==> src/rtl/ulaw_comp.sv <==
// u-law compressor: 14-bit two's-complement sample to non-inverted {s, seg, mant}
// code, found by an iterative segment search that tests one segment per clock.
module ulaw_comp #(
  parameter int BIAS = 33,
  parameter int CLIP = 8191
) (
  input  logic        clk,
  input  logic        rst,
  input  logic        start,
  input  logic [13:0] lin_in,
  output logic [7:0]  enc_out,
  output logic        finish,
  output logic        busy
);

  typedef enum logic [1:0] {IDLE, ABS, SCAN} state_t;

  state_t      state, state_nx;
  logic [13:0] lin_r;
  logic        s;
  logic [12:0] mag;
  logic [2:0]  seg;

  logic        load;
  logic        done;
  logic        hit;
  logic [12:0] mag_sh;
  logic [14:0] lin_ext;
  logic [14:0] abs_val;
  logic [14:0] biased;
  logic [12:0] clipped;

  // Widen to 15 bits before negating so that -8192 has a positive magnitude.
  assign lin_ext = {lin_r[13], lin_r};
  assign abs_val = lin_r[13] ? (~lin_ext + 15'd1) : lin_ext;
  assign biased  = abs_val + 15'(BIAS);
  assign clipped = (biased > 15'(CLIP)) ? 13'(CLIP) : biased[12:0];

  // Shifting by seg puts the segment's leading bit at 5 and its mantissa at [4:1].
  assign mag_sh = mag >> seg;
  assign hit    = mag_sh[5] || (seg == 3'd0);

  // NOTE: sequential state uses non-blocking assignments so every register
  // samples the pre-edge values of the others, independent of statement order.
  always_ff @(posedge clk or posedge rst) begin
    if (rst) state <= IDLE;
    else     state <= state_nx;
  end

  // NOTE: each combinational output gets a default first so no path through
  // the case leaves it unassigned, which would infer a latch.
  always_comb begin
    state_nx = state;
    case (state)
      IDLE:    if (start) state_nx = ABS;
      ABS:     state_nx = SCAN;
      SCAN:    if (hit) state_nx = IDLE;
      default: state_nx = IDLE;
    endcase
  end

  always_comb begin
    busy = 1'b0;
    load = 1'b0;
    done = 1'b0;
    case (state)
      IDLE:    load = start;
      ABS:     busy = 1'b1;
      SCAN: begin
        busy = 1'b1;
        done = hit;
      end
      default: ;
    endcase
  end

  always_ff @(posedge clk or posedge rst) begin
    if (rst) begin
      lin_r   <= '0;
      s       <= 1'b0;
      mag     <= '0;
      seg     <= 3'd7;
      enc_out <= 8'h00;
      finish  <= 1'b0;
    end else begin
      finish <= done;
      if (load) begin
        lin_r <= lin_in;
        s     <= lin_in[13];
      end
      if (state == ABS) begin
        mag <= clipped;
        seg <= 3'd7;
      end
      if (state == SCAN && !hit) seg <= seg - 3'd1;
      if (done) enc_out <= {s, seg, mag_sh[4:1]};
    end
  end

endmodule

==> config.mk <==
export PLATFORM = ihp-sg13g2
export DESIGN_NAME = ulaw_comp
export DESIGN_NICKNAME = d
export VERILOG_FILES = /design/src/rtl/ulaw_comp.sv
export SDC_FILE = /design/constraint.sdc
export NUM_CORES = 1
export LEC_CHECK = 0
export ABC_AREA = 1
export BUFFER_PORTS_ARGS = -buffer_cell sg13g2_buf_2
export CORE_MARGIN = 22
export CORE_UTILIZATION = 53
export DETAILED_ROUTE_END_ITERATION = 7
export GPL_ROUTABILITY_DRIVEN = 0
export GPL_TIMING_DRIVEN = 0
export HOLD_SLACK_MARGIN = 0.05
export PLACE_DENSITY = 0.78
export SYNTH_ARGS = -nofsm -noshare
export SYNTH_HDL_FRONTEND = slang
export SYNTH_SLANG_ARGS = --single-unit
==> constraint.sdc <==
create_clock -name clk -period 1.4 [get_ports clk]
set_input_delay 0.07 -clock clk [delete_from_list [all_inputs] [get_ports clk]]
set_output_delay 0.07 -clock clk [all_outputs]
set_load 0.03 [all_outputs]
==> results of run 1 <==
## worst min-delay path by stage
stage | start | end | slack (ps)
after CTS | rst | mag[5] | 180
final | rst | mag[5] | 190
after global routing | rst | mag[5] | 180
after global placement | lin_in[7] | lin_r[7] | 240
after detailed placement | lin_in[10] | lin_r[10] | 250
after floorplan | lin_in[10] | lin_r[10] | 180
## area by class of cell
cell class | instances | area share (%)
multi-input cells | 221 | 37.7
flip-flops and latches | 40 | 35.4
repair buffers | 107 | 18.3
clock buffers | 16 | 3.28
inverters | 32 | 3.24
plain buffers | 11 | 2.06
## layer usage
layer   wire length, um  vias to the layer above
Metal1                -                     1248
Metal4              635                        0
Metal3             3240                      111
Metal5                0                        -
Metal2             5010                     1108
## flip-flops by register name (all words and copies together), names as in the netlist
signal	count
lin_r	14
mag	12
enc_out	8
seg	3
finish	1
state	2
## cells in the mapped netlist (all sizes together)
cell and number:
nor2 64, nand2 46, dfrbpq 40, a21oi 32, inv 32, o21ai 22, buf 12, nand3 12
nand2b 10, nor2b 10, xnor2 10, mux2 5, nor3 4, a22oi 2, nand4 2, a21o 1
nand3b 1
## cell families after synthesis
group,Yosys count
and+or+nand+nor,149
AOI/OAI and AO/OA,57
buffers and inverters,44
DFF,40
xor gates and xnor gates,10
muxes,5
## critical path: stages (launching register included)
cell and delay, ps:
dfrbpq_2 200, nor2_2 110, buf_1 100, nand4_1 160, nor3_2 110, nand3_1 120, buf_1 100, o21ai_1 140
xnor2_1 110, nor2_2 80, nand3_1 100, nand2b_2 60, buf_8 80, buf_16 70, nor2b_2 30, nor2_2 50
## power by group through the flow
stage | Sequential [mW] | Clock (mW) | Combinational, mW
after floorplan | 2.53 | 0 | 1.55
after global placement | 2.46 | 0 | 2.00
after detailed placement | 2.47 | 0 | 2.13
after CTS | 2.45 | 0.571 | 2.56
after global routing | 2.49 | 0.611 | 3.01
final | 2.46 | 0.564 | 2.72
## layout by cell type (no fill, tap or decap), drive strengths merged
master / instances
dfrbpq: 40
nand2: 46
nor3: 4
nand4: 2
a21o: 1
nand3b: 1
buf: 120
nand3: 12
o21ai: 22
nor2b: 10
mux2: 5
a22oi: 2
inv: 32
xnor2: 10
dlygate4sd3: 14
nand2b: 10
nor2: 64
a21oi: 32
## timing repair
action | in CTS | in global routing
setup buffers | 57 | 7
pin swaps | 23 | 19
endpoints found under the setup margin | 21 | 24
hold buffers | 14 | 0
resized for setup | 16 | 11
hold endpoints to repair | 14 | 0
## per-stage QoR
step           utilization (%)  instance area [um^2]  std cells  setup slack [ps]  hold WS, ps
5_1_grt                   71.0                  5540        427              -422          184
3_5_place_dp              59.7                  4660        349              -474          249
6_report                  71.0                  5540        427              -329          194
4_1_cts                   70.9                  5530        431              -245          185
3_3_place_gp              58.1                  4530        331              -173          244
2_1_floorplan                -                  4290        305             -20.0          184
==> qor_table.md, run 1 <==
| Metric | Reported |
| --- | --- |
| Critical Path Fanout Max | 8 |
| Type of the worst setup path | flip-flop to flip-flop |
| Vias in the first global route | 2,338 |
| Final count of pins violating max slew | 0 |
| H-tree depth reported by CTS | 3 |
| Wire length of the first global-routing pass | 14,200 um |
| Reported net switching power | 2.00 mW |
| Initial standard-cell utilization of the core | 55.0% |
| Initial DRT Pass Iterations | 4 |
| Pins over their fanout limit | 0 |
| Die area | 0.0180 mm^2 |
| Estimated wirelength of the detail-placed design | 5760 um |
| Max IR drop VDD | 9440 uV |
| Setup repair after global routing missed its margin | yes |
| Number of well-tap cells placed | 0 |
| Maximum frequency from static timing analysis | 578 MHz |
| Largest net degree at the start of global routing | 9 |
| Share of the synthesized area in the top cell type | 45.7% |
| Complex-gate fraction of the synthesized area | 12.2% |
| # fillers | 359 |
| Share of layout cells above drive strength 1 | 22.0% |
| Max-cap violations | 0 |
| Number of antenna-violating nets in the routed design | 0 |
| Area of combinational cells with multiple inputs | 0.00209 mm^2 |
| Signed area change from the synthesized netlist to the final layout | 29.1% |
| Outcome | finished with violations |
| Final net count | 439 |
| Pleak | 184 nW |
| Worst Reg2Reg Path Length in Cells | 15 |
| Basic-gate share of the synthesized area counting and, or, nand and nor cells | 29.7% |
| Overall via count from detail_route | 2,467 |
| I/O pin total | 27 |
| Total area of sequential cells | 0.00196 mm^2 |
| Internal Pwr Total | 3.74 mW |
| Sinks on the clock net | 40 |
| Final critical-path setup slack | -329 ps |
| Global routing's busiest layer | Metal2 |
| CP endpoint kind | flip-flop |
| Normalized max-slew margin | 86.5% |
| Shortest period the worst path allows | 1730 ps |
| Start point of the critical path | lin_r[1] |
| Total negative setup slack | -3440 ps |
| Count of unique library cells instantiated by Yosys | 24 |
| Cell taking the most area after synthesis | dfrbpq_1 |
| Global-route track usage on Metal4 | 0.799% |
| Count of input and output buffers | 26 |
| Tot Pwr | 5.74 mW |
| CORE AREA | 0.00780 mm^2 |
| Dominant combinational cell family by area after synthesis | simple AND/OR/NAND/NOR gates |
| Overall overflow remaining after global route | 0 |
| Clock-pin slew of the registers on the worst-case setup and hold paths | 50 ps |
| Wire per inst | 20.8 um |
| CP required | 1510 ps |
| Total routing usage reported by global routing | 7.29% |
| Count of mapped cells out of synthesis | 305 |
| Total wirelength of the detailed-routed design | 8890 um |
| Endpoint arrival time on the critical path | 1840 ps |
| RR Startpoint | lin_r[1] |
| CTS Buf Count | 9 |
| Post-synthesis mux area share | 2.11% |
| Die outline width | 134 um |
| Transition time at the pin with the least slew margin | 338 ps |
| Xor/xnor cell area share of the yosys netlist | 3.38% |
| Power per unit of standard cell area | 1040 mW/mm^2 |
| Synthesis-stage register bit count | 40 |
| Part of the power in the clock network | 9.8% |
| Worst setup skew after layout | 7.42 ps |
| Metal3 demand-to-capacity share in global routing | 9.44% |
| Final count of hold timing violations | 0 |
| Fraction of the yosys area taken by sequential cells | 45.7% |
| Number of nets in the synthesized netlist | 322 |
| Clock tree from TritonCTS | built |
| Seq pwr share | 42.8% |
| Logic pwr share | 47.4% |
| Standard-cell row count | 23 |
| Clock latency reported for the late side of the worst-skew pair | 230 ps |
| Flop-to-flop setup slack | -330 ps |
| Diodes inserted | 0 |
| DIE HEIGHT | 134 um |
| Total setup violations reported at the end of the flow | 12 |
| FF-to-FF End | mag[5] |
| Via density per instance | 5.78 |
| Synth area leaders | dfrbpq_1 46%, nor2_1 7.8%, nand2_1 6.9% |
| Worst Hold Class | input port to asynchronous set/reset pin |
| Post-synthesis cell area | 0.00429 mm^2 |
| Antenna violations before repair | 0 |
| Capturing element of the worst setup path | mag[5] |
| Failing checks | setup timing |
| Count of unresolved DRC violations after routing | 0 |
| Cell at the root of the clock tree | buf_4 |
| Switching share of power | 34.9% |
| Share of the cycle needed by the critical path after routing | 123% |
| DRC marker count from the first detailed-route iteration | 134 |
| Synth Warn # | 1 |
| Per-instance average area after synthesis | 14.1 um^2 |
| Type of origin of the critical path | flip-flop |
| Number of buffers between clock root and the deepest sink | 2 |
| Global routing Metal2 resource utilization | 20.5% |
No activity file was read; power rests on OpenSTA's default activity.
==> run 2, diff against run 1 <==
PLACE_DENSITY = 0.85   (was 0.78)
==> run 2 against run 1 <==
Against the previous run: the flow still finishes with violations (setup timing); global-route usage increased by 0.55 points; sequential power about the same; largest power group unchanged; register-to-register slack got worse by 130 ps; power increased by 3.6%; worst setup slack got worse by 130 ps; via count increased by 5.6%; sequential share of layout area decreased by 0.86 points.
==> qor_table.md, run 2 (synthesis results as in run 1) <==
| Metric | Reported | Delta |
| --- | --- | --- |
| Outcome | finished with violations | unchanged |
| Failing checks | setup timing | unchanged |
| Most used cells in the layout excluding fill and tap cells | 90 x buf_1, 42 x nor2_1, 37 x dfrbpq_1 | was 73 x buf_1, 43 x nor2_1, 38 x dfrbpq_1 |
| CP required | 1510 ps | about the same |
| Maximum frequency from static timing analysis | 537 MHz | was 578 MHz |
| Worst setup skew after layout | 9.09 ps | was 7.42 ps |
| Final count of pins violating max slew | 0 | unchanged |
| # fillers | 307 | was 359 |
| Global routing Metal2 resource utilization | 21.9% | was 20.5% |
| Seq pwr share | 41.3% | was 42.8% |
| I/O pin total | 27 | unchanged |
| Max FFs per register | 14 | unchanged |
| Pins over their fanout limit | 0 | unchanged |
| Non-Filler Cell Area, Final | 0.00568 mm^2 | was 0.00554 mm^2 |
| Logic pwr share | 49.1% | was 47.4% |
| Total wirelength of the detailed-routed design | 10,100 um | was 8890 um |
| Commonest non-fill, non-tap cell in the layout | buf_1 | unchanged |
| Number of antenna-violating nets in the routed design | 0 | unchanged |
| Clock-pin slew of the registers on the worst-case setup and hold paths | 50 ps | about the same |
| Cells along the critical path | nor2_2 > buf_1 > nor2_2 > nand2_2 > nand3_1 > nor2_2 > nand2_2 > nand2_2 > nand2_2 > nor2_2 > nand3_1 > nor2_2 > nand3_1 > nand2b_2 > buf_8 > buf_16 > nor2b_2 > nor2_2 | was nor2_2 > buf_1 > nand4_1 > nor3_2 > nand3_1 > buf_1 > o21ai_1 > xnor2_1 > nor2_2 > nand3_1 > nand2b_2 > buf_8 > buf_16 > nor2b_2 > nor2_2 |
| Diodes inserted | 0 | unchanged |
| Worst Hold Class | input port to asynchronous set/reset pin | unchanged |
| Initial standard-cell utilization of the core | 55.0% | unchanged |
| Pleak | 183 nW | was 184 nW |
| Wire length of the first global-routing pass | 15,500 um | was 14,200 um |
| Largest net degree at the start of global routing | 9 | unchanged |
| Signed area change from the synthesized netlist to the final layout | 32.4% | was 29.1% |
| Vias in the first global route | 2,456 | was 2,338 |
| Max IR drop VDD | 8870 uV | was 9440 uV |
| Type of origin of the critical path | flip-flop | unchanged |
| Setup repair after global routing missed its margin | yes | unchanged |
| Placement Setup Slack | -461 ps | was -474 ps |
| CP endpoint kind | flip-flop | unchanged |
| Initial DRT Pass Iterations | 4 | unchanged |
| Total negative setup slack | -5210 ps | was -3440 ps |
| Total setup violations reported at the end of the flow | 12 | unchanged |
| Maximum single-stage delay on the critical path | 200 ps | about the same |
| Die outline width | 134 um | unchanged |
| Global-route track usage on Metal4 | 1.36% | was 0.799% |
| Transition time at the pin with the least slew margin | 329 ps | was 338 ps |
| Biggest registers after layout | lin_r (14), mag (12), enc_out (8) | unchanged |
| Antenna violations before repair | 0 | unchanged |
| Via density per instance | 5.87 | was 5.78 |
| DRC marker count from the first detailed-route iteration | 211 | was 134 |
| Global routing's busiest layer | Metal2 | unchanged |
| Wire per inst | 22.7 um | was 20.8 um |
| Start point of the critical path | lin_r[1] | unchanged |
| Overall overflow remaining after global route | 0 | unchanged |
| Internal Pwr Total | 3.80 mW | was 3.74 mW |
| Reported net switching power | 2.15 mW | was 2.00 mW |
| Clock tree from TritonCTS | built | unchanged |
| Die area | 0.0180 mm^2 | unchanged |
| Total area of sequential cells | 0.00197 mm^2 | was 0.00196 mm^2 |
| Final count of hold timing violations | 0 | unchanged |
| Final net count | 456 | was 439 |
| Register with the most flip-flops | lin_r | unchanged |
| Clock latency reported for the late side of the worst-skew pair | 230 ps | about the same |
| Tot Pwr | 5.95 mW | was 5.74 mW |
| Worst hold slack | 183 ps | was 194 ps |
| Total routing usage reported by global routing | 7.84% | was 7.29% |
| Cell at the root of the clock tree | buf_4 | unchanged |
| CTS Buf Count | 9 | unchanged |
| Area of combinational cells with multiple inputs | 0.00210 mm^2 | was 0.00209 mm^2 |
| Final critical-path setup slack | -463 ps | was -329 ps |
| Critical Path Fanout Max | 8 | unchanged |
| Max-cap violations | 0 | unchanged |
| Most common cell type on the critical path | nor2_2 | unchanged |
| RR Startpoint | lin_r[1] | unchanged |
| Count of unresolved DRC violations after routing | 0 | unchanged |
| H-tree depth reported by CTS | 3 | unchanged |
| Endpoint arrival time on the critical path | 1980 ps | was 1840 ps |
| Share of layout cells above drive strength 1 | 22.5% | was 22.0% |
| Number of buffers between clock root and the deepest sink | 2 | unchanged |
| Type of the worst setup path | flip-flop to flip-flop | unchanged |
| Part of the power in the clock network | 9.6% | was 9.8% |
| Share of the cycle needed by the critical path after routing | 133% | was 123% |
| Library cell contributing the largest single delay on the critical path | dfrbpq_2 | unchanged |
| DIE HEIGHT | 134 um | unchanged |
| Overall via count from detail_route | 2,605 | was 2,467 |
| Power per unit of standard cell area | 1050 mW/mm^2 | was 1040 mW/mm^2 |
| Normalized max-slew margin | 86.9% | was 86.5% |
| Metal3 demand-to-capacity share in global routing | 9.86% | was 9.44% |
| Switching share of power | 36.2% | was 34.9% |
| CORE AREA | 0.00780 mm^2 | unchanged |
| Shortest period the worst path allows | 1860 ps | was 1730 ps |
| Count of input and output buffers | 26 | unchanged |
| Standard-cell row count | 23 | unchanged |
| Number of well-tap cells placed | 0 | unchanged |
| Sinks on the clock net | 40 | unchanged |
| Estimated wirelength of the detail-placed design | 5830 um | was 5760 um |
| Cell area after placement | 0.00466 mm^2 | unchanged |
## run 2: changes by cell type in the layout (fill, tap and decap cells not counted), sizes merged
cell / previous run / this run
buf: 120 / 137
## run 2: layout make-up
cell class                 instances  area share, %
sequential                        40           34.6
timing repair buffer             123           20.0
multi-input combinational        221           37.0
buffer                            12           2.14
clock buffer                      16           3.19
inverter                          32           3.10
## run 2: metal layers
layer | wire length [um] | vias up
Metal1 | - | 1280
Metal2 | 5160 | 1155
Metal3 | 3520 | 168
Metal4 | 1390 | 2
Metal5 | 16 | -
## run 2: repair_timing
| item | CTS | global route |
|---|---|---|
| hold endpoints to repair | 14 | 0 |
| hold buffers | 14 | 0 |
| pin swaps | 14 | 18 |
| setup buffers | 60 | 13 |
| endpoints found under the setup margin | 21 | 23 |
| gates resized for setup | 17 | 16 |
## run 2: power groups by stage
stage / logic (mW) / clock network (mW) / registers [mW]
4_1_cts: 2.59 / 0.580 / 2.44
6_report: 2.92 / 0.573 / 2.45
2_1_floorplan: 1.55 / 0 / 2.53
5_1_grt: 3.20 / 0.624 / 2.49
3_3_place_gp: 1.99 / 0 / 2.45
3_5_place_dp: 2.14 / 0 / 2.47
## run 2: worst paths after layout
check / cells past startpoint / slack (ps) / to
worst max-delay path: 18 / -460 / mag[8]
worst min-delay path: 3 / 180 / mag[6]
worst max register to register: 18 / -460 / mag[8]
worst min register to register: 2 / 300 / enc_out[5]
max in group asynchronous: 5 / 660 / lin_r[2]
min in group clk: 2 / 300 / enc_out[5]
## run 2: critical path: cells and delay by family (launching register included)
kind	cells	cell delay [ps]
simple gates	15	1290
flops	1	200
buf+inv	3	260
## run 2: metrics by stage
step,utilization (%),cells
floorplan,-,305
global placement,58.1,331
detailed placement,59.7,349
CTS,71.4,437
global route,72.8,444
finish,72.8,444
==> run 3, diff against run 2 <==
CORE_UTILIZATION = 45   (was 53)
PLACE_DENSITY = 0.74   (was 0.85)
SKIP_LAST_GASP = 1   (was not set)
==> run 3 against run 2 <==
Against the previous run: register-to-register slack improved by 220 ps; highest routed layer is now Metal4; the run still ends with setup timing unresolved; routed wire length down 21%; first-iteration DRC count down 46%; die area increased by 12%.
==> qor_table.md, run 3 (synthesis results as in run 1) <==
| Metric | Reported | Delta |
| --- | --- | --- |
| Outcome | finished with violations | unchanged |
| Failing checks | setup timing | unchanged |
| Register with the most flip-flops | lin_r | unchanged |
| Transition time at the pin with the least slew margin | 346 ps | was 329 ps |
| Worst setup skew after layout | 7.64 ps | was 9.09 ps |
| Routed Metal2 length | 4500 um | was 5160 um |
| Logic pwr share | 46.4% | was 49.1% |
| Overall overflow remaining after global route | 0 | unchanged |
| CP endpoint kind | flip-flop | unchanged |
| Wire per inst | 19.2 um | was 22.7 um |
| RR Startpoint | lin_r[1] | unchanged |
| Antenna violations before repair | 0 | unchanged |
| DRC marker count from the first detailed-route iteration | 113 | was 211 |
| Top sig layer | Metal4 | was Metal5 |
| Normalized max-slew margin | 86.2% | was 86.9% |
| Die area | 0.0201 mm^2 | was 0.0180 mm^2 |
| Total routing usage reported by global routing | 5.83% | was 7.84% |
| Share of layout cells above drive strength 1 | 22.4% | was 22.5% |
| Part of the power in the clock network | 9.9% | was 9.6% |
| Overall via count from detail_route | 2,249 | was 2,605 |
| Clock-pin slew of the registers on the worst-case setup and hold paths | 50 ps | about the same |
| Maximum frequency from static timing analysis | 608 MHz | was 537 MHz |
| Vias in the first global route | 2,229 | was 2,456 |
| Wire length of the first global-routing pass | 13,000 um | was 15,500 um |
| Sinks on the clock net | 40 | unchanged |
| Max IR drop VDD | 8610 uV | was 8870 uV |
| Final net count | 429 | was 456 |
| Type of origin of the critical path | flip-flop | unchanged |
| Final critical-path setup slack | -245 ps | was -463 ps |
| Cell area after placement | 0.00465 mm^2 | was 0.00466 mm^2 |
| Number of well-tap cells placed | 0 | unchanged |
| Pins over their fanout limit | 0 | unchanged |
| Number of antenna-violating nets in the routed design | 0 | unchanged |
| Standard-cell row count | 25 | was 23 |
| Switching share of power | 33.9% | was 36.2% |
| Initial DRT Pass Iterations | 4 | unchanged |
| Type of the worst setup path | flip-flop to flip-flop | unchanged |
| Via density per instance | 5.41 | was 5.87 |
| Initial standard-cell utilization of the core | 46.6% | was 55.0% |
| Total Metal4 wirelength after detailed routing | 391 um | was 1390 um |
| Internal Pwr Total | 3.70 mW | was 3.80 mW |
| Final count of hold timing violations | 0 | unchanged |
| Final count of pins violating max slew | 0 | unchanged |
| CP required | 1520 ps | was 1510 ps |
| Max FFs per register | 14 | unchanged |
| Count of unresolved DRC violations after routing | 0 | unchanged |
| Power per unit of standard cell area | 1030 mW/mm^2 | was 1050 mW/mm^2 |
| Shortest period the worst path allows | 1650 ps | was 1860 ps |
| Diodes inserted | 0 | unchanged |
| DIE HEIGHT | 142 um | was 134 um |
| Reported net switching power | 1.90 mW | was 2.15 mW |
| Signed area change from the synthesized netlist to the final layout | 27.0% | was 32.4% |
| CTS Buf Count | 9 | unchanged |
| Endpoint arrival time on the critical path | 1760 ps | was 1980 ps |
| Total setup violations reported at the end of the flow | 12 | unchanged |
| Worst Hold Class | input port to asynchronous set/reset pin | unchanged |
| Die outline width | 142 um | was 134 um |
| Non-Filler Cell Area, Final | 0.00545 mm^2 | was 0.00568 mm^2 |
| Critical Path Fanout Max | 5 | was 8 |
| Clock latency reported for the late side of the worst-skew pair | 230 ps | about the same |
| Placement Setup Slack | -443 ps | was -461 ps |
| Pleak | 268 nW | was 183 nW |
| Start point of the critical path | lin_r[1] | unchanged |
| Number of buffers between clock root and the deepest sink | 2 | unchanged |
| Cell at the root of the clock tree | buf_4 | unchanged |
| Count of input and output buffers | 26 | unchanged |
| Estimated wirelength of the detail-placed design | 5560 um | was 5830 um |
| Most used cells in the layout excluding fill and tap cells | 62 x buf_1, 42 x nor2_1, 38 x dfrbpq_1 | was 90 x buf_1, 42 x nor2_1, 37 x dfrbpq_1 |
| Detailed-routed wire length on Metal3 | 3110 um | was 3520 um |
| Commonest non-fill, non-tap cell in the layout | buf_1 | unchanged |
| Biggest registers after layout | lin_r (14), mag (12), enc_out (8) | unchanged |
| CORE AREA | 0.00921 mm^2 | was 0.00780 mm^2 |
| Seq pwr share | 43.7% | was 41.3% |
| Max-cap violations | 0 | unchanged |
| Clock tree from TritonCTS | built | unchanged |
| Total wirelength of the detailed-routed design | 8000 um | was 10,100 um |
| H-tree depth reported by CTS | 3 | unchanged |
| Share of the cycle needed by the critical path after routing | 118% | was 133% |
| Setup repair after global routing missed its margin | yes | unchanged |
| I/O pin total | 27 | unchanged |
| Largest net degree at the start of global routing | 9 | unchanged |
-- run 3: final timing paths --
| kind | cells past startpoint | end | slack (ps) |
|---|---|---|---|
| worst max-delay path | 16 | mag[9] | -250 |
| worst min-delay path | 3 | state[0] | 240 |
| worst max register to register | 16 | mag[9] | -250 |
| worst min register to register | 2 | enc_out[6] | 300 |
| max in group asynchronous | 4 | lin_r[8] | 850 |
| min in group clk | 2 | enc_out[6] | 300 |
-- run 3: power groups by stage --
stage	Combinational (mW)	Sequential [mW]	Clock, mW
6_report	2.59	2.44	0.556
3_3_place_gp	2.01	2.45	0
3_5_place_dp	2.11	2.47	0
4_1_cts	2.44	2.44	0.571
2_1_floorplan	1.55	2.53	0
5_1_grt	2.93	2.48	0.615
-- run 3: layer usage --
metal | global-route usage (%) | vias to the layer above
Metal5 | 0 | -
Metal4 | 0.213 | 0
Metal3 | 8.08 | 55
Metal2 | 16.1 | 975
Metal1 | - | 1219
-- run 3: final cells by class --
| type | instances | area, um^2 |
|---|---|---|
| clock buffer | 15 | 174 |
| timing repair buffer | 96 | 934 |
| sequential | 40 | 1960 |
| multi-input combinational | 221 | 2080 |
| fill | 499 | 3760 |
| inverter | 32 | 176 |
| buffer | 12 | 122 |
-- run 3: what timing repair did --
action / 4_1_cts / 5_1_grt
gates resized for setup: 10 / 15
setup buffers: 35 / 13
pin swaps: 13 / 15
setup endpoints to repair: 21 / 24
hold buffers: 14 / 0
hold endpoints to repair: 14 / 0
-- run 3: per-stage QoR --
step	TNS, ps	std cells	utilization [%]	hold slack (ps)	power [mW]
after global placement	-2520	331	49.2	244	4.46
after global routing	-4300	416	59.2	238	6.02
after floorplan	-184	305	-	184	4.08
final	-2630	416	59.2	237	5.59
after CTS	-2230	410	58.1	226	5.45
after detailed placement	-5500	348	50.5	250	4.58
-- run 3: worst max-delay path, cell delays in order (launching register included) --
cell      delay, ps
dfrbpq_2        200
nor2_2          100
nand4_1         200
buf_1           110
nand2_1          40
xnor2_1          90
nand2_2          60
nand2_2          60
nor2_2           70
nand3_1         130
nor2_2           80
nand3_1          90
nand2b_2         60
buf_8            80
buf_2            80
nor2b_2          40
nor2_2           50
